$ cat config.mk
export PLATFORM = ihp-sg13g2
export DESIGN_NAME = pc_unit
export DESIGN_NICKNAME = d
export VERILOG_FILES = /design/src/rtl/pc_unit_pkg.sv /design/src/rtl/pc_next_sel.sv /design/src/rtl/pc_unit.sv
export SDC_FILE = /design/constraint.sdc
export NUM_CORES = 1
export LEC_CHECK = 0
export BUFFER_PORTS_ARGS = -buffer_cell sg13g2_buf_1
export CORE_ASPECT_RATIO = 1.2
export CORE_MARGIN = 25
export CORE_UTILIZATION = 35
export DETAILED_ROUTE_END_ITERATION = 10
export GPL_ROUTABILITY_DRIVEN = 0
export PLACE_DENSITY = 0.68
export SLEW_MARGIN = 30
export SYNTH_ARGS = -nofsm -noshare
export SYNTH_HDL_FRONTEND = slang
export SYNTH_SLANG_ARGS = --single-unit
$ cat constraint.sdc
create_clock -name clk -period 4.94 [get_ports clk]
set_input_delay 0.494 -clock clk [delete_from_list [all_inputs] [get_ports clk]]
set_output_delay 0.494 -clock clk [all_outputs]
set_load 0.05 [all_outputs]
$ cat src/rtl/pc_unit_pkg.sv
// Shared definitions for the fetch-side PC stage: PCSrc encodings and PC FSM states.
package pc_unit_pkg;

  localparam logic [1:0] PCSRC_SEQ  = 2'b00;
  localparam logic [1:0] PCSRC_BR   = 2'b01;
  localparam logic [1:0] PCSRC_ALU  = 2'b10;
  localparam logic [1:0] PCSRC_HOLD = 2'b11;

  typedef enum logic [1:0] {
    PC_ST_BOOT = 2'b00,
    PC_ST_RUN  = 2'b01,
    PC_ST_HALT = 2'b10
  } pc_state_e;

endpackage

$ cat src/rtl/pc_next_sel.sv
// Next-PC mux and next-state logic for pc_unit.
// Optional build macro: PC_MISALIGN_TRAP_EN (misaligned redirect halts instead of truncating).
//
// state      | meaning
// -----------+------------------------------------------------------------
// PC_ST_BOOT | first cycle after reset, no fetch request
// PC_ST_RUN  | fetching; PC advances, holds or redirects
// PC_ST_HALT | sticky stop, no fetch; only reset leaves it
module pc_next_sel
  import pc_unit_pkg::*;
#(
  parameter int ADDR_W     = 64,
  parameter int INST_BYTES = 4
) (
  input  pc_state_e         state,
  input  logic [1:0]        PCSrc,
  input  logic              ExValid,
  input  logic              Stall,
  input  logic              FetchReady,
  input  logic [ADDR_W-1:0] BrTarget,
  input  logic [ADDR_W-1:0] AluTarget,
  input  logic [ADDR_W-1:0] pc,
  output pc_state_e         state_next,
  output logic [ADDR_W-1:0] pc_next,
  output logic [ADDR_W-1:0] pc_plus,
`ifdef PC_MISALIGN_TRAP_EN
  output logic              misalign_set,
`endif
  output logic              flush
);

  logic              redirect;
  logic              halt_req;
  logic [ADDR_W-1:0] target;

  assign pc_plus = pc + ADDR_W'(INST_BYTES);

  // Decode the EX-stage request; PCSrc means nothing while ExValid is low.
  always_comb begin
    redirect = 1'b0;
    halt_req = 1'b0;
    target   = AluTarget;
    case (PCSrc)
      PCSRC_SEQ:  ;
      PCSRC_BR: begin
        redirect = ExValid;
        target   = BrTarget;
      end
      PCSRC_ALU:  redirect = ExValid;
      PCSRC_HOLD: halt_req = ExValid;
      default:    ;
    endcase
  end

  // Priority: halt request, redirect, stall, memory back-pressure, sequential.
  always_comb begin
    state_next = state;
    pc_next    = pc;
    flush      = 1'b0;
`ifdef PC_MISALIGN_TRAP_EN
    misalign_set = 1'b0;
`endif
    case (state)
      PC_ST_BOOT: state_next = PC_ST_RUN;
      PC_ST_RUN: begin
        flush = redirect | halt_req;
        if (halt_req) begin
          state_next = PC_ST_HALT;
        end else if (redirect) begin
`ifdef PC_MISALIGN_TRAP_EN
          if (target[1:0] != 2'b00) begin
            state_next   = PC_ST_HALT;
            misalign_set = 1'b1;
          end else begin
            pc_next = target;
          end
`else
          pc_next = target & ~ADDR_W'(3);
`endif
        end else if (!Stall && FetchReady) begin
          pc_next = pc_plus;
        end
      end
      PC_ST_HALT: ;
      default:    state_next = PC_ST_BOOT;
    endcase
  end

endmodule

$ cat src/rtl/pc_unit.sv
// Fetch-side program-counter stage: holds fetch PC and FSM state, drives the
// fetch request and the wrong-path flush of IF/ID and ID/EX.
// Optional build macro: PC_MISALIGN_TRAP_EN (adds sticky Misalign output).
module pc_unit
  import pc_unit_pkg::*;
#(
  parameter int               ADDR_W     = 64,
  parameter logic [ADDR_W-1:0] RESET_PC  = '0,
  parameter int               INST_BYTES = 4
) (
  input  logic              clk,
  input  logic              rst,
  input  logic [1:0]        PCSrc,
  input  logic              ExValid,
  input  logic [ADDR_W-1:0] BrTarget,
  input  logic [ADDR_W-1:0] AluTarget,
  input  logic              Stall,
  input  logic              FetchReady,
  output logic              FetchValid,
  output logic [ADDR_W-1:0] PC,
  output logic [ADDR_W-1:0] PCPlus4,
  output logic              FlushIF,
  output logic              FlushID,
`ifdef PC_MISALIGN_TRAP_EN
  output logic              Misalign,
`endif
  output logic              Halted
);

  pc_state_e         state;
  pc_state_e         state_next;
  logic [ADDR_W-1:0] pc_next;
  logic              flush;
`ifdef PC_MISALIGN_TRAP_EN
  logic              misalign_set;
`endif

  pc_next_sel #(
    .ADDR_W     (ADDR_W),
    .INST_BYTES (INST_BYTES)
  ) u_next_sel (
    .state      (state),
    .PCSrc      (PCSrc),
    .ExValid    (ExValid),
    .Stall      (Stall),
    .FetchReady (FetchReady),
    .BrTarget   (BrTarget),
    .AluTarget  (AluTarget),
    .pc         (PC),
    .state_next (state_next),
    .pc_next    (pc_next),
    .pc_plus    (PCPlus4),
`ifdef PC_MISALIGN_TRAP_EN
    .misalign_set (misalign_set),
`endif
    .flush      (flush)
  );

  // State and PC registers; reset drops any pending redirect.
  always_ff @(posedge clk) begin
    if (rst) begin
      state <= PC_ST_BOOT;
      PC    <= RESET_PC;
    end else begin
      state <= state_next;
      PC    <= pc_next;
    end
  end

`ifdef PC_MISALIGN_TRAP_EN
  // Sticky misaligned-redirect flag, cleared only by reset.
  always_ff @(posedge clk) begin
    if (rst)               Misalign <= 1'b0;
    else if (misalign_set) Misalign <= 1'b1;
  end
`endif

  assign FetchValid = (state == PC_ST_RUN);
  assign Halted     = (state == PC_ST_HALT);
  // Flush must not fire while reset is held, even if EX shows a redirect.
  assign FlushIF    = flush & ~rst;
  assign FlushID    = flush & ~rst;

endmodule
==> impl_metrics.yaml, run 1 <==
status:
  status: "complete, but fails checks"
  violations: "fanout limit"
timing:
  period_share: 0.632
  fin_tns_setup_ns: 0
  drv_fanout: 1
  hold-worst-slack_ns: 0.270
  hold_violations: 0
  skew_ns: 0.00223
  rsz0062_at_grt: "no"
  max_freq_ghz: 0.320
  slew_viol_final: 0
  min_period_ns: 3.12
  max-slew-margin-rel: 0.734
  tightest_slew_ns: 0.667
  setup_viol: 0
detailed_routing:
  drt_iter0_drc: 459
  route.detailed.drc: 0
  drtPass1Iterations: 5
  detail_route.vias_per_cell: 5.97
  dr_total_vias: 6869
  wl_mm: 35.2
  wl_per_cell_um: 30.6
  ant_nets: 0
clock_tree:
  htreeDepth: 4
  post_cts_resized: 0
  hold_buffers: 0
  clk_pin_slew_ns: 0.03
  numCtsBuffers: 17
  clock_sinks: 64
  cts_setup_buffers: 0
  clock_path_buffers: 2
  cts_tree: "done"
  clock_latency_ns: 0.29
  root_buffer: "buf_8"
hold_path:
  min_from: "state[1]"
  worst_hold_path_type: "reg -> reg"
power:
  powerDensity_nw_per_um2: 125
  p_switching_w: 0.000411
  clkPwrFrac: 0.398
  p_leak_nw: 1080
  internal_power_w: 0.00130
  switching_share: 0.240
  p_seq_frac: 0.440
  combPwrFrac: 0.162
  ir_drop_mv: 3.84
synthesis:
  synth_most_common_cell: "buf_1"
  yosysUniqueCellTypes: 33
  avgSynthCellArea_um2: 13.0
  synth_top_area_share: 0.286
  yosys_most_used_dff: "dfrbpq_1"
  syn_area_um2: 10900
  synthTopCellsByCount: "buf_1, nand2_1, a21oi_1, dfrbpq_1, o21ai_1"
  synth_seq_cells: 64
  synth_top_area_cell: "dfrbpq_1"
  ys_warn_count: 1
  syn_inst: 845
  synth_area_leaders: "dfrbpq_1, a21oi_1, mux2_1, buf_1, nand2_1"
  yosysSeqAreaShare: 0.286
worst_setup_path:
  max_stage_delay_ns: 0.46
  r2r_end: "PC[49]"
  crit_cells: 8
  cp-endpoint: "PCPlus4[59]"
  cp.required_ns: 4.45
  critPathTopFamily: "simple AND/OR/NAND/NOR gates"
  path_buf_inv: 2
  critPathSlowestCell: "nand4_1"
  critPathLaunchType: "register"
  crit_chain: "and4_1, nand4_1, buf_1, nor4_2, nand4_1, nor2_1, xnor2_1, buf_1"
  worstPathArrival_ns: 2.63
  regToRegStartpoint: "PC[10]"
  cp_max_fo: 8
  setup.worst_path.end_class: "output port"
  crit_start: "PC[10]"
  rrSetupSlack_ns: 2.63
  r2r_cells: 7
  path_class: "reg -> out"
die:
  placement_rows: 50
  die_w_um: 211
  core-area_um2: 30400
  dieArea_um2: 51500
  nWellTaps: 0
  dieHeight_um: 244
  initial_utilization: 0.360
  pin_count: 267
grt:
  overflow: 0
  grt_max_degree: 17
  grt_use_total: 0.0886
  grt_pass1_wl_mm: 51.1
  grt_pass1_vias: 6941
  antenna_found_initial: 0
layout:
  postLayoutCoreUtil: 0.451
  syn_to_final_growth_pct: 25.1
  finalNetCount: 1288
  diodes: 0
  drive_above_1_share: 0.0182
placed_design:
  port-buffer-count: 258
  dp_hpwl_mm: 29.2
job:
  maxCapViolCount: 0
power groups by stage:
stage,clock network [W],logic (W),registers (W)
floorplan,0,0.000167,0.000779
global placement,0,0.000275,0.000757
detailed placement,0,0.000277,0.000758
CTS,0.000692,0.000278,0.000752
global route,0.000713,0.000301,0.000755
finish,0.000682,0.000277,0.000753
cell type report:
class | instances | area (um2)
fillers | 1972 | 16700
multi-input cells | 642 | 6740
flip-flops and latches | 64 | 3140
repair buffers | 341 | 2470
clock buffers | 17 | 749
tie cells | 68 | 494
inverters | 19 | 103
worst min path at each step:
stage               slack, ns  cells after the start       end
floorplan                0.24                      1  state[0]
finish                   0.27                      1  state[0]
CTS                      0.28                      1  state[0]
global route             0.29                      1  state[0]
detailed placement       0.27                      1  state[0]
global placement         0.26                      1  state[0]
through the flow:
step                cell area, um2  worst slack (ns)  std cells  total power (W)
finish                       13700              1.82       1151          0.00171
global route                 13700              1.51       1151          0.00177
CTS                          13700              1.71       1151          0.00172
detailed placement           13000              2.04       1134          0.00104
global placement             13000              2.04       1134          0.00103
floorplan                    11400              2.53        911         0.000946
layer usage:
metal | track usage | up-vias | routed length, um
Metal2 | 0.219 | 3132 | 18400
Metal5 | 0 | - | 10
Metal4 | 0.00335 | 4 | 1180
Metal3 | 0.141 | 192 | 15600
Metal1 | - | 3541 | -
cells in the final DEF (no fill, tap or decap), drive strengths merged, types with 6 or more instances in the layout:
master and count:
and3 20, and4 15, a22oi 28, nand4 18
a21oi 87, nand2 97, nand2b 10, xor2 16
nor3 35, nand3 39, and2 15, nor2 46
a221oi 14, buf 358, or2 6, nor4 24
a21o 13, o21ai 61, tiehi 64, dfrbpq 64
xnor2 45, mux2 41, inv 19
kinds of logic (layout without fill, tap and decap cells):
kind of cell    after synthesis  in the layout  share of synthesized area
flops                        64             64                      0.286
mux                          41             41                     0.0680
other cells                   2             68                    0.00133
buf+inv                     137            377                     0.0963
compound gates              203            203                      0.184
xor+xnor                     61             61                     0.0809
simple gates                337            337                      0.283
state kept, by name, indices dropped and copies added (netlist names):
name,flops
PC,62
state,2
Note: power is estimated with default switching activity, not from simulation.
==> run 2, diff against run 1 <==
- ABC_AREA: not set -> 1
- PLACE_DENSITY: 0.68 -> 0.7
- clock period: 4.94 -> 3.1 ns (I/O delays scaled with it)
==> run 2 against run 1 <==
Effect of this change:
- the run still ends with fanout limit unresolved
- clock power up 57%
- worst setup slack worse by 1.6 ns
- register-to-register slack worse by 2.3 ns
- die area down 13%
- highest routed layer is now Metal4
- largest power group unchanged
- global-route usage down 0.29 points
- hold slack better by 0.011 ns
- critical path depth up 8
- synthesized area down 16%
- count of clock-buffer cells in the layout unchanged
==> impl_metrics.yaml, run 2 <==
die:
  die_w_um: 198
  pin_count: 267
  nWellTaps: 0
  dieHeight_um: 227
  core-area_um2: 25600
  initial_utilization: 0.359
  dieArea_um2: 45000
  placement_rows: 46
power:
  p_leak_nw: 852
  combPwrFrac: 0.167
  p_seq_frac: 0.439
  ir_drop_mv: 5.35
  internal_power_w: 0.00208
  clkPwrFrac: 0.394
  switching_share: 0.234
  p_switching_w: 0.000636
  powerDensity_nw_per_um2: 209
synthesis:
  synth_top_area_share: 0.341
  synth_comb_area_leader: "simple AND/OR/NAND/NOR gates"
  synth_top_area_cell: "dfrbpq_1"
  syn_inst: 742
  yosysUniqueCellTypes: 32
  yosysSeqAreaShare: 0.341
  synth_area_leaders: "dfrbpq_1, a21oi_1, nand2_1, nor2b_1, xnor2_1"
  synth_xor_area_frac: 0.0727
  syn_area_um2: 9190
  avgSynthCellArea_um2: 12.4
  synth_compound_area_frac: 0.241
  muxShareOfSynthArea: 0.0158
  synth_seq_cells: 64
  yosys_most_used_dff: "dfrbpq_1"
  ys_warn_count: 1
  synth_simple_gate_area_frac: 0.246
  synth_most_common_cell: "a21oi_1"
  synthTopCellsByCount: "a21oi_1, nand2_1, dfrbpq_1, nor2b_1, inv_1"
timing:
  rsz0062_at_grt: "yes"
  skew_ns: 0.00260
  min_period_ns: 2.87
  worst_slack_ns: 0.230
  slew_viol_final: 0
  drv_fanout: 1
  hold-worst-slack_ns: 0.282
  period_share: 0.926
  hold_violations: 0
  max-slew-margin-rel: 0.859
  max_freq_ghz: 0.348
  tightest_slew_ns: 0.353
  setup_viol: 0
detailed_routing:
  dr_total_vias: 6030
  wl_per_cell_um: 26.5
  drtPass1Iterations: 5
  drt_iter0_drc: 375
  wl_mm: 29.7
  route.detailed.drc: 0
  ant_nets: 0
  detail_route.vias_per_cell: 5.39
layout:
  syn_to_final_growth_pct: 41.6
  drive_above_1_share: 0.0626
  largest-register: "PC"
  largest_reg_flops: 62
  finalNetCount: 1256
  mostFrequentLayoutCell: "buf_1"
  multi_input_area_um2: 5310
  largest_registers: "PC (62), state (2)"
  seqCellArea_um2: 3140
  n_fill_cell: 1573
  final_cell_mix: "buf_1, a21oi_1, nand2_1"
  diodes: 0
  layoutNonFillerInstCount: 1119
placed_design:
  pre_cts_slack_ns: 0.0914
  dp_cells: 1082
  port-buffer-count: 258
  dp_hpwl_mm: 25.3
clock_tree:
  cts_tree: "done"
  clock_sinks: 64
  clock_path_buffers: 2
  htreeDepth: 4
  clk_pin_slew_ns: 0.03
  numCtsBuffers: 17
  clock_latency_ns: 0.29
  hold_buffers: 0
  root_buffer: "buf_8"
grt:
  metal2_usage: 0.222
  overflow: 0
  antenna_found_initial: 0
  metal4_usage: 0
  use_metal3: 0.130
  grt_pass1_vias: 5825
  grt_use_total: 0.0857
  grt_pass1_wl_mm: 42.7
  grt.busiest_layer: "Metal2"
  grt_max_degree: 17
status:
  status: "complete, but fails checks"
  violations: "fanout limit"
worst_setup_path:
  path_class: "reg -> out"
  setup.worst_path.end_class: "output port"
  worstPathArrival_ns: 2.56
  cp.required_ns: 2.79
  cp_max_fo: 5
  critPathLaunchType: "register"
hold_path:
  worst_hold_path_type: "in -> reg"
job:
  maxCapViolCount: 0
-- run 2: kinds of logic (layout without fill, tap and decap cells) --
family	count (synthesis)	after routing
DFF	64	64
and+or+nand+nor	267	267
xor gates and xnor gates	46	46
AOI/OAI and AO/OA	240	240
other	2	68
muxes	8	8
buffers and inverters	115	426
-- run 2: repair_timing --
action | in CTS | in global routing
setup buffers | 5 | 15
resized for setup | 0 | 7
pin swaps | 4 | 13
endpoints found under the setup margin | 14 | 20
endpoints found under the hold margin | 0 | 0
-- run 2: per-layer routing --
layer   share of wire  wire length (um)  up-vias
Metal5              0                 0        -
Metal3           0.43             12700      108
Metal1              -                 -     3200
Metal4          0.027               802        0
Metal2           0.54             16200     2722
-- run 2: metrics by stage --
stage | power, W | TNS (ns) | util | instance area [um2]
floorplan | 0.00149 | 0 | - | 9670
global placement | 0.00165 | 0 | 0.471 | 12100
detailed placement | 0.00166 | 0 | 0.471 | 12100
CTS | 0.00274 | 0 | 0.502 | 12900
global route | 0.00282 | -0.0769 | 0.508 | 13000
finish | 0.00272 | 0 | 0.508 | 13000
-- run 2: layout make-up --
class                   count  area share
clock buffers              17      0.0576
inverters                  59      0.0247
multi-input cells         561       0.408
flip-flops and latches     64       0.241
tie cells                  68      0.0379
repair buffers            350       0.230
-- run 2: worst paths after layout --
path / depth (start not counted) / startpoint / end / slack [ns]
worst max-delay path: 16 / PC[3] / PCPlus4[60] / 0.23
worst min-delay path: 2 / rst / PC[7] / 0.28
worst max register to register: 23 / PC[3] / PC[60] / 0.29
worst min register to register: 1 / state[0] / state[0] / 0.29
-- run 2: critical path, stage by stage (launching register included) --
cell and delay [ns]:
dfrbpq_2 0.20, nand2_2 0.08, nor3_2 0.15, nand4_1 0.20, nor3_2 0.14, nand4_1 0.13
buf_4 0.12, nor3_2 0.15, nand3_1 0.11, buf_4 0.11, nor3_2 0.13, nand3_1 0.10
buf_4 0.10, nor3_2 0.18, nand2_2 0.10, xnor2_1 0.14, buf_8 0.13
-- run 2: power groups by stage --
| stage | Combinational, W | Sequential [W] | Clock (W) |
|---|---|---|---|
| after floorplan | 0.000240 | 0.00125 | 0 |
| after global placement | 0.000451 | 0.00120 | 0 |
| after detailed placement | 0.000453 | 0.00120 | 0 |
| after CTS | 0.000455 | 0.00119 | 0.00109 |
| after global routing | 0.000494 | 0.00120 | 0.00112 |
| final | 0.000455 | 0.00119 | 0.00107 |
==> run 3, diff against run 2 <==
- CTS_BUF_LIST: not set -> sg13g2_buf_4
==> run 3 against run 2 <==
Effect of this change:
- the flow still finishes with violations (fanout limit)
- worst setup slack is essentially flat
- sequential share of layout area grew 0.91 points
- global-route usage shrank 0.061 points
- first-iteration DRC count shrank 17%
- sequential cell count is the same
- sequential power is essentially flat
- clock power shrank 62%
- final area shrank 3.6%
- die area is the same
- register-to-register slack lost 0.06 ns
- critical path type unchanged
- largest power group unchanged
==> impl_metrics.yaml, run 3 (synthesis gave the netlist of run 2 again) <==
clock_tree:
  root_buffer: "buf_4"
  clock_latency_ns: 0.29
  clock_path_buffers: 2
  numCtsBuffers: 17
  htreeDepth: 4
  cts_tree: "done"
  clk_pin_slew_ns: 0.04
  clock_sinks: 64
  hold_buffers: 0
timing:
  period_share: 0.926
  hold_violations: 0
  min_period_ns: 2.87
  tightest_slew_ns: 0.359
  slew_viol_final: 0
  max_freq_ghz: 0.348
  skew_ns: 0.00668
  worst_slack_ns: 0.230
  max-slew-margin-rel: 0.857
  setup_viol: 0
  rsz0062_at_grt: "yes"
  drv_fanout: 1
  fin_tns_setup_ns: 0
layout:
  largest-register: "PC"
  syn_to_final_growth_pct: 36.4
  largest_registers: "PC (62), state (2)"
  multi_input_area_um2: 5310
  n_fill_cell: 1624
  stdcell_area_um2: 12500
  mostFrequentLayoutCell: "buf_1"
  drive_above_1_share: 0.0623
  largest_reg_flops: 62
  seqCellArea_um2: 3140
  finalNetCount: 1260
  final_cell_mix: "buf_1, a21oi_1, nand2_1"
  diodes: 0
  postLayoutCoreUtil: 0.489
worst_setup_path:
  regToRegStartpoint: "PC[2]"
  critPathTopFamily: "simple AND/OR/NAND/NOR gates"
  max_stage_delay_ns: 0.20
  critPathSlowestCell: "dfrbpq_2"
  r2r_cells: 24
  cp_max_fo: 5
  r2r_end: "PC[60]"
  cp.required_ns: 2.79
  path_class: "reg -> out"
  worstPathArrival_ns: 2.56
  crit_start: "PC[2]"
  cp_common_cell: "nor3_2"
  critPathLaunchType: "register"
  crit_chain: "nand2_2, nor3_2, nand4_1, nor3_2, nand4_1, buf_4, nor3_2, nand3_1, buf_4, nor3_2, nand3_1, buf_4, nor3_2, nand2_2, xnor2_1, buf_8"
  path_buf_inv: 4
  setup.worst_path.end_class: "output port"
  cp-endpoint: "PCPlus4[60]"
  crit_cells: 16
  rrSetupSlack_ns: 0.23
placed_design:
  pre_cts_slack_ns: 0.0914
  port-buffer-count: 258
  dpl_cell_area_um2: 12100
  dp_hpwl_mm: 25.3
die:
  dieArea_um2: 45000
  pin_count: 267
  initial_utilization: 0.359
  placement_rows: 46
  dieHeight_um: 227
  nWellTaps: 0
  die_w_um: 198
  core-area_um2: 25600
detailed_routing:
  wl_mm: 29.5
  drtPass1Iterations: 6
  route.detailed.drc: 0
  detail_route.vias_per_cell: 5.40
  wl_per_cell_um: 26.3
  dr_total_vias: 6060
  drt_iter0_drc: 312
  ant_nets: 0
grt:
  grt_max_degree: 17
  grt_use_total: 0.0851
  grt_pass1_vias: 5825
  antenna_found_initial: 0
  grt_pass1_wl_mm: 42.3
  overflow: 0
power:
  powerDensity_nw_per_um2: 164
  fin_total_pwr_w: 0.00205
  ir_drop_mv: 8.46
  p_leak_nw: 861
hold_path:
  worst_hold_path_type: "in -> reg"
status:
  violations: "fanout limit"
  status: "complete, but fails checks"
job:
  maxCapViolCount: 0
-- run 3: area by class of cell --
cell class                 instances  area share
multi-input combinational        561       0.424
sequential                        64       0.251
timing repair buffer             354       0.241
tie                               68      0.0394
inverter                          59      0.0256
clock buffer                      17      0.0197
-- run 3: worst register-to-register path, delay by kind of cell, from the launching register on --
family / cells / stage delay, ns
and+or+nand+nor: 11 / 1.48
AOI/OAI and AO/OA: 2 / 0.15
buffers and inverters: 10 / 0.80
DFF: 1 / 0.20
xor gates and xnor gates: 1 / 0.14
-- run 3: worst min path at each step --
stage,from,end,slack (ns),cells after the start
final,rst,PC[7],0.26,2
after global routing,rst,state[1],0.25,2
after CTS,rst,PC[7],0.26,2
after detailed placement,state[0],state[0],0.29,1
after global placement,state[0],state[0],0.28,1
after floorplan,state[0],state[0],0.26,1
-- run 3: repair_timing --
action | CTS | global route
resized for setup | 0 | 7
pin swaps | 4 | 15
setup buffers | 5 | 19
endpoints found under the setup margin | 14 | 20
-- run 3: report_power, final --
group / internal (W) / switching, W / total (W)
Clock: 0.000199 / 0.000202 / 0.000402
Sequential: 0.00116 / 0.0000269 / 0.00119
Combinational: 0.000148 / 0.000309 / 0.000457
Total: 0.00151 / 0.000538 / 0.00205
-- run 3: metal layers --
metal,global-route usage,routed length (um),vias up
Metal5,0,0,-
Metal4,0.000689,751,0
Metal3,0.131,12700,130
Metal2,0.219,16000,2728
Metal1,-,-,3202
-- run 3: through the flow --
step	cells	hold slack (ns)
2_1_floorplan	808	0.264
3_3_place_gp	1082	0.280
3_5_place_dp	1082	0.286
4_1_cts	1104	0.260
5_1_grt	1123	0.255
6_report	1123	0.265
